`config.mk`:
```
export PLATFORM = ihp-sg13g2
export DESIGN_NAME = fx_div_iter
export DESIGN_NICKNAME = d
export VERILOG_FILES = /design/src/rtl/fx_div_iter.sv
export SDC_FILE = /design/constraint.sdc
export NUM_CORES = 1
export LEC_CHECK = 0
export BUFFER_PORTS_ARGS = -buffer_cell sg13g2_buf_2
export CAP_MARGIN = 5
export CELL_PAD_IN_SITES_DETAIL_PLACEMENT = 1
export CELL_PAD_IN_SITES_GLOBAL_PLACEMENT = 1
export CORE_UTILIZATION = 43
export DETAILED_ROUTE_END_ITERATION = 7
export PLACE_DENSITY_LB_ADDON = 0.12
export SETUP_SLACK_MARGIN = 0.2
export SYNTH_ARGS = -nofsm -noshare
export SYNTH_HDL_FRONTEND = slang
export SYNTH_SLANG_ARGS = --single-unit
export TNS_END_PERCENT = 5
```
`constraint.sdc`:
```
create_clock -name clk -period 2.4 [get_ports clk]
set_input_delay 0.36 -clock clk [delete_from_list [all_inputs] [get_ports clk]]
set_output_delay 0.36 -clock clk [all_outputs]
set_load 0.05 [all_outputs]
```
`src/rtl/fx_div_iter.sv`:
```
// fx_div_iter: iterative signed fixed-point divider, one quotient bit per cycle.
// Optional FXDIV_ROUND_EN: round half away from zero instead of truncating.
module fx_div_iter #(
  parameter int WIDTH = 32,
  parameter int QINT  = 16,
  parameter int QFRAC = WIDTH - QINT
) (
  input  logic             clk,
  input  logic             rst_n,
  input  logic             start,
  input  logic [WIDTH-1:0] numerator,
  input  logic [WIDTH-1:0] denominator,
  output logic [WIDTH-1:0] result,
  output logic             done,
  output logic             busy,
  output logic             dz,
  output logic             ovf
);

  localparam int ITER = WIDTH + QFRAC;
  localparam int CW = $clog2(ITER);
  localparam logic [ITER:0] LIM = (ITER+1)'(1) << (WIDTH-1);
  localparam logic [WIDTH-1:0] MAXP = {1'b0, {(WIDTH-1){1'b1}}};
  localparam logic [WIDTH-1:0] MINN = {1'b1, {(WIDTH-1){1'b0}}};

  typedef enum logic [1:0] {
    IDLE,
    CALC,
    FIN
  } state_t;

  state_t st, nxt;
  logic load, step, fin;

  logic            sgn, nneg;
  logic [ITER-1:0] dvd, quo;
  logic [WIDTH-1:0] den_mag, rem;
  logic [CW-1:0]   cnt;

  logic [WIDTH-1:0] num_abs, den_abs;
  logic [WIDTH:0]   rem_sh, diff;
  logic             ge, rnd, zden, pos_ovf, neg_ovf;
  logic [ITER:0]    mag;
  logic [WIDTH-1:0] res_fin;

  // operand magnitudes and one restoring step
  assign num_abs = numerator[WIDTH-1] ? -numerator : numerator;
  assign den_abs = denominator[WIDTH-1] ? -denominator : denominator;
  assign rem_sh = {rem, dvd[ITER-1]};
  assign ge = rem_sh >= {1'b0, den_mag};
  assign diff = rem_sh - {1'b0, den_mag};

`ifdef FXDIV_ROUND_EN
  assign rnd = {rem, 1'b0} >= {1'b0, den_mag};
`else
  assign rnd = 1'b0;
`endif

  // final magnitude, saturation and special cases
  assign zden = (den_mag == '0);
  assign mag = {1'b0, quo} + (ITER+1)'(rnd);
  assign pos_ovf = !sgn && (mag >= LIM);
  assign neg_ovf = sgn && (mag > LIM);

  // select the value published on done
  always_comb begin
    res_fin = sgn ? -mag[WIDTH-1:0] : mag[WIDTH-1:0];
    if (zden)
      res_fin = nneg ? MINN : MAXP;
    else if (pos_ovf)
      res_fin = MAXP;
    else if (neg_ovf)
      res_fin = MINN;
  end

  // state register
  always_ff @(posedge clk or negedge rst_n) begin
    if (!rst_n) st <= IDLE;
    else st <= nxt;
  end

  // next state and datapath strobes; FIN may accept a new start
  always_comb begin
    nxt = st;
    load = 1'b0;
    step = 1'b0;
    fin = 1'b0;
    unique case (st)
      IDLE: begin
        if (start) begin
          load = 1'b1;
          nxt = CALC;
        end
      end
      CALC: begin
        step = 1'b1;
        if (cnt == '0) nxt = FIN;
      end
      FIN: begin
        fin = 1'b1;
        nxt = IDLE;
        if (start) begin
          load = 1'b1;
          nxt = CALC;
        end
      end
      default: nxt = IDLE;
    endcase
  end

  // operand capture, shift/subtract iterations and registered outputs
  always_ff @(posedge clk or negedge rst_n) begin
    if (!rst_n) begin
      sgn <= 1'b0;
      nneg <= 1'b0;
      dvd <= '0;
      quo <= '0;
      den_mag <= '0;
      rem <= '0;
      cnt <= '0;
      busy <= 1'b0;
      done <= 1'b0;
      result <= '0;
      dz <= 1'b0;
      ovf <= 1'b0;
    end else begin
      done <= 1'b0;
      if (load) begin
        sgn <= numerator[WIDTH-1] ^ denominator[WIDTH-1];
        nneg <= numerator[WIDTH-1];
        dvd <= {num_abs, {QFRAC{1'b0}}};
        den_mag <= den_abs;
        rem <= '0;
        quo <= '0;
        cnt <= CW'(ITER-1);
        busy <= 1'b1;
      end else if (step) begin
        dvd <= {dvd[ITER-2:0], 1'b0};
        rem <= ge ? diff[WIDTH-1:0] : rem_sh[WIDTH-1:0];
        quo <= {quo[ITER-2:0], ge};
        cnt <= cnt - CW'(1);
        if (cnt == '0) busy <= 1'b0;
      end
      if (fin) begin
        result <= res_fin;
        dz <= zden;
        ovf <= !zden && (pos_ovf || neg_ovf);
        done <= 1'b1;
      end
    end
  end

endmodule

```
==> summary.txt, run 1 <==
Floorplan
  • Tap cell count: 0
  • Die Footprint: 0.06580 mm2
  • I/O Pins: just over 100
  • Row cnt: slightly below 60
  • Die width: 256.5 um
  • Initial Util: 0.4359
  • Core Region: 0.04841 mm2
  • Die Y: 256.5 um

Yosys
  • Syn avg cell area: 14.57 um2
  • Sequential-to-total area share from yosys stat: 0.4412
  • Ys Warns: 1
  • Area contributors post-synth: dfrbpq_1 44%, o21ai_1 7.1%, a22oi_1 5.9%, xnor2_1 5.0%, nand2_1 4.6%
  • Largest area contributor in the netlist: dfrbpq_1
  • Mapped Nets: 1515
  • Cell with the most instances after synthesis: dfrbpq_1
  • Post-synth top flop: dfrbpq_1
  • Yosys top cell area share: 0.4412
  • Synth Instances: ~1400
  • Synth unique cells: 33
  • Mapped Area: 0.02110 mm2
  • Synthesized flop and latch total: between 150 and 200
  • Top cells by count, synth: 190 x dfrbpq_1, 166 x o21ai_1, 134 x nand2_1, 128 x inv_1, 122 x buf_1

Clocking
  • Max clock buf depth: 3
  • Clock latency on the worst-skew pair: between 300 and 400 ps
  • Cts bufs inserted: 49
  • # hold bufs at CTS: 0
  • Clock root buffer: buf_8
  • Clk sink count: 190
  • CTS tree: built
  • H-tree Lvls: 5
  • Clock transition at path regs: 30 ps

Critical path
  • CP max FO: 6
  • CP endpoint kind: register
  • Crit path top cell by count: buf_1
  • R2r setup slk: 150 ps
  • Critical path class: register to register
  • Critical Path Slowest Stage Cell: dfrbpq_1
  • Startpoint class of the critical path: register
  • Critical Path RT: 2640 ps
  • CP delay by family, top: buffers and inverters
  • CP max stage delay: 220 ps
  • CP cell instances: nor2b_1 > a221oi_1 > buf_1 > buf_1 > buf_1 > buf_1 > buf_1 > buf_1 > buf_1 > buf_1 > buf_1 > buf_1 > buf_1 > buf_1 > buf_1 > buf_1 > buf_1 > buf_1 > nand3_1 > xor2_1 > nor2_1 > xnor2_1 > o21ai_1
  • WP buf/inv: 16
  • Crit path arrival time: 2500 ps

STA
  • Period utilization: 0.9390
  • Final hold vios: 0
  • Hold_ws: 206.0 ps
  • Post-route clock skew: 6.113 ps
  • Rel. slew slack: 0.8513
  • Fmax achieved: 443.7 MHz
  • Setup violators final: 0
  • Minimum clock period: 2254 ps
  • Max-fanout violation count: 1
  • Final WS setup: 146.3 ps
  • Unrepaired setup endpoints after global routing: yes
  • Max-slew violations: 0
  • Slew @ Worst Pin: 373.0 ps

GRT
  • Initial antenna violation count: 0
  • Largest net degree at the start of global routing: 17
  • Vias in the first global route: 11250
  • Grt ovf: 0
  • First-pass GRT wire length: roughly 74000 um
  • GRT Util Overall: 0.09294

Placed design
  • GPL Wtd Cong: 0.5199
  • I/O Buffers: between 100 and 150
  • Placed inst area: 0.02242 mm2
  • Inst Count DP: roughly 1600
  • Dpl hpwl: 35140 um
  • DP Worst Slack: -116.9 ps

Routing
  • Final antenna-violating net count: 0
  • Router iterations before antenna repair: 4
  • Wire per inst: ~27 um
  • Post-Route WL: around 47000 um
  • Detailed-route DRC error count: 0
  • Vias per inst: a little over 6
  • Initial drt markers: 628
  • Via count: 10560

Layout
  • Synth-to-Final Area Change: 18.20%
  • Layout cell share with drive strength beyond 1: 0.1507
  • Filler cells: 3306
  • Post-route cell area: approximately 0.025 mm2
  • Final #Nets: about 1800
  • # diodes: 0
  • Non-filler cells, final: 1699

Power
  • PwrDens: ~710 mW/mm2
  • Peak VDD IR: 9.419 mV
  • Leak pwr: about 1500 nW

Flow run
  • Max cap viols: 0

Run status
  • Status: complete, but fails checks
  • Failing checks: max-fanout violations

Min path
  • Worst hold path class: input pin to register
-- worst register-to-register path, stage by stage (launching register included) --
cell and delay (ps):
dfrbpq_1 220, nor2b_1 110, a221oi_1 190, buf_1 110
buf_1 60, buf_1 70, buf_1 70, buf_1 70
buf_1 70, buf_1 70, buf_1 70, buf_1 60
buf_1 60, buf_1 60, buf_1 70, buf_1 90
buf_1 70, buf_1 70, buf_1 70, nand3_1 90
xor2_1 120, nor2_1 90, xnor2_1 120, o21ai_1 70
-- state kept, by name (all words and copies together) (netlist names), 2 cells and up --
name     cells
quo         48
dvd         32
result      32
st           2
rem         32
den_mag     32
cnt          6
-- layout make-up --
type / count / area (um2) / area share
Timing Repair Buffer: 333 / 3070 / 0.1231
Sequential cell: 190 / 9330 / 0.3741
Clock inverter: 2 / 10.89 / 0.0004365
Multi-Input combinational cell: 997 / 10330 / 0.4141
Inverter: 128 / 696.7 / 0.02794
Clock buffer: 49 / 1504 / 0.06031
-- path summary, 6_finish.rpt --
path                          endpoint  cells after the start             from
setup reg to reg                rem[3]                     23           rem[0]
max in group asynchronous      rem[23]                      4            rst_n
min in group asynchronous   result[10]                      1            rst_n
setup / recovery                rem[3]                     23           rem[0]
hold reg to reg             result[14]                      2       result[14]
hold / removal             den_mag[31]                      3  denominator[30]
-- per-layer routing --
metal / up-vias / wire [um] / GRT usage
Metal5: - / 0 / 0
Metal2: 4853 / 24610 / 0.2244
Metal1: 5569 / - / -
Metal4: 0 / 951 / 0
Metal3: 141 / 21060 / 0.1539
-- power by group --
| group | switching [mW] | internal (mW) |
|---|---|---|
| logic | 3.92 | 3.53 |
| registers | 0.913 | 6.27 |
| clock network | 1.01 | 1.98 |
| total | 5.84 | 11.8 |
-- what timing repair did --
| action | in CTS | in global routing |
|---|---|---|
| pin swaps | 12 | 76 |
| setup buffers | 14 | 28 |
| endpoints found under the setup margin | 58 | 68 |
| resized for setup | 9 | 96 |
-- logic make-up after synthesis --
| family | Yosys count | synth area share |
|---|---|---|
| flops | 190 | 0.4412 |
| compound gates | 346 | 0.1624 |
| buf+inv | 261 | 0.08197 |
| simple gates | 522 | 0.2248 |
| mux | 5 | 0.004300 |
| xor+xnor | 124 | 0.08532 |
-- cell usage in the layout (no fill, tap or decap), types with 12 or more instances in the layout --
| cell type | instances |
|---|---|
| a22oi_1 | 115 |
| or2_1 | 19 |
| nor2_2 | 21 |
| buf_2 | 113 |
| nor4_2 | 13 |
| nand2_1 | 131 |
| a21o_1 | 12 |
| xor2_1 | 51 |
| nand3_1 | 41 |
| xnor2_1 | 73 |
| a21oi_1 | 41 |
| dfrbpq_2 | 12 |
| nor4_1 | 22 |
| nor2b_1 | 28 |
| nand2b_1 | 57 |
| inv_1 | 130 |
| buf_8 | 47 |
| or4_1 | 12 |
| dfrbpq_1 | 178 |
| o21ai_1 | 166 |
| buf_16 | 21 |
| nor2_1 | 56 |
| nand3b_1 | 19 |
| nand4_1 | 16 |
| buf_1 | 197 |
| nor3_1 | 38 |
-- through the flow --
step	power, mW	TNS [ps]	util
global route	18.78	-111.4	0.5152
CTS	16.52	0	0.4980
finish	17.62	0	0.5152
floorplan	11.65	0	-
detailed placement	13.31	-335.9	0.4632
global placement	13.15	-210.9	0.4632
(Power assumes the default switching activity.)
==> run 2: changes to the inputs <==
CORE_MARGIN = 24   (was unset)
PLACE_DENSITY = 0.83   (was unset)
PLACE_DENSITY_LB_ADDON = unset   (was 0.12)
==> summary.txt, run 2 (synthesized netlist as in run 1, its figures left out) <==
Clocking
  • Cts bufs inserted: 49 (unchanged)
  • Max clock buf depth: 3 (unchanged)
  • Clk sink count: 190 (unchanged)
  • Clock root buffer: buf_8
  • CTS tree: built
  • # hold bufs at CTS: 0 (unchanged)
  • Clock latency on the worst-skew pair: 370 ps (about the same)
  • H-tree Lvls: 5 (unchanged)
  • Clock transition at path regs: 30 ps (about the same)

Placed design
  • DP Worst Slack: -188.1 ps (-71.23 ps)
  • GPL Wtd Cong: 0.5219 (+0.38%)
  • I/O Buffers: 102 (unchanged)
  • Dpl hpwl: 36490 um (+3.8%)
  • Inst Count DP: 1598 (-0.50%)

Power
  • Leak pwr: 1422 nW (-2.6%)
  • Peak VDD IR: 11.06 mV (+17%)
  • PwrDens: 700.9 mW/mm2 (-0.78%)

Floorplan
  • Die Footprint: 0.07264 mm2 (+10%)
  • I/O Pins: 103 (unchanged)
  • Row cnt: 57 (-1.7%)
  • Die Y: 269.5 um (+5.1%)
  • Core Region: 0.04768 mm2 (-1.5%)
  • Tap cell count: 0 (unchanged)
  • Initial Util: 0.4426 (+0.006685)
  • Die width: 269.5 um (+5.1%)

Layout
  • # diodes: 0 (unchanged)
  • Commonest non-fill, non-tap cells in the layout: 181 x dfrbpq_1, 180 x buf_1, 166 x o21ai_1
  • Number of flip-flops in the largest register: 48 (unchanged)
  • Layout cell share with drive strength beyond 1: 0.1265 (-0.02418)
  • Synth-to-Final Area Change: 15.37%
  • Top reg by flops: quo
  • Final #Nets: 1735 (-1.8%)
  • Most common library cell in the layout ignoring fill and taps: dfrbpq_1
  • Final Util: 0.5106 (-0.004619)
  • Non-filler cells, final: 1668 (-1.8%)

Critical path
  • Critical Path RT: 2630 ps (about the same)
  • CP endpoint kind: register
  • Critical path class: register to register
  • CP max FO: 8 (+2)
  • Crit path arrival time: 2500 ps (about the same)
  • Startpoint class of the critical path: register

GRT
  • Largest net degree at the start of global routing: 17 (unchanged)
  • GRT Util Overall: 0.08710 (-0.005837)
  • Grt ovf: 0 (unchanged)
  • Initial antenna violation count: 0 (unchanged)
  • Vias in the first global route: 11450 (+1.8%)
  • First-pass GRT wire length: 76720 um (+3.6%)

STA
  • Max-fanout violation count: 1 (unchanged)
  • Fmax achieved: 439.6 MHz (-0.93%)
  • Unrepaired setup endpoints after global routing: yes
  • Post-route clock skew: 7.837 ps (+1.725 ps)
  • Max-slew violations: 0 (unchanged)
  • Final setup TNS: 0 ps (unchanged)
  • Final hold vios: 0 (unchanged)
  • Slew @ Worst Pin: 355.6 ps (-17.33 ps)
  • Period utilization: 0.9479 (+0.008862)
  • Final WS setup: 125.0 ps (-21.27 ps)
  • Minimum clock period: 2275 ps (+21.27 ps)
  • Setup violators final: 0 (unchanged)
  • Rel. slew slack: 0.8582 (+0.006910)

Routing
  • Router iterations before antenna repair: 5 (+1)
  • Wire per inst: 29.04 um (+5.9%)
  • Detailed-route DRC error count: 0 (unchanged)
  • Via count: 10800 (+2.3%)
  • Vias per inst: 6.477 (+4.2%)
  • Final antenna-violating net count: 0 (unchanged)
  • Initial drt markers: 742 (+18%)
  • Post-Route WL: 48450 um (+3.9%)

Flow run
  • Max cap viols: 0 (unchanged)

Run status
  • Failing checks: max-fanout violations
  • Status: complete, but fails checks

Min path
  • Worst hold path class: input pin to register
run 2: through the flow:
| step | cell area (um2) | hold WS, ps | power (mW) |
|---|---|---|---|
| floorplan | 21100 | 262.8 | 11.65 |
| CTS | 24080 | 186.3 | 16.70 |
| global route | 24340 | 186.8 | 18.11 |
| detailed placement | 22420 | 288.6 | 13.51 |
| finish | 24340 | 209.8 | 17.06 |
| global placement | 22420 | 285.8 | 13.16 |
run 2: final cells by class:
type | count | area, um2
inverters | 128 | 696.7
fillers | 3341 | 23340
multi-input cells | 997 | 10190
clock inverters | 2 | 10.89
repair buffers | 302 | 2613
clock buffers | 49 | 1504
flip-flops and latches | 190 | 9324
run 2: path summary, 6_finish.rpt:
check | slack [ps] | startpoint | to | depth (start not counted)
max | 130 | den_mag[9] | rem[10] | 16
min | 210 | denominator[16] | den_mag[16] | 3
max reg2reg | 130 | den_mag[9] | rem[10] | 16
min reg2reg | 290 | result[10] | result[10] | 2
max in group asynchronous | 1370 | rst_n | quo[16] | 4
min in group asynchronous | 300 | rst_n | den_mag[14] | 1
run 2: report_power, final:
group / switching (mW) / internal [mW]
logic: 3.83 / 3.06
registers: 0.932 / 6.26
clock network: 1.00 / 1.98
total: 5.76 / 11.3
run 2: repair_timing:
| action | 4_1_cts | 5_1_grt |
|---|---|---|
| gates resized for setup | 12 | 30 |
| pin swaps | 13 | 22 |
| endpoints found under the setup margin | 57 | 70 |
| setup buffers | 9 | 10 |
| endpoints found under the hold margin | 0 | 0 |
run 2: metal layers:
layer | vias up | GRT usage | wire length, um
Metal5 | - | 0 | 0
Metal4 | 0 | 0.001123 | 1313
Metal3 | 231 | 0.1371 | 21140
Metal2 | 5069 | 0.2185 | 25990
Metal1 | 5504 | - | -
run 2: critical path: stages (launching register included):
cell	delay [ps]
dfrbpq_2	200
xnor2_1	130
nand4_1	190
buf_1	110
or3_1	170
and3_2	120
a21oi_2	90
nand3b_1	130
a22oi_1	160
o21ai_1	160
nand3_1	120
buf_4	110
buf_16	90
buf_1	90
nor2_1	80
xnor2_1	80
o21ai_1	110
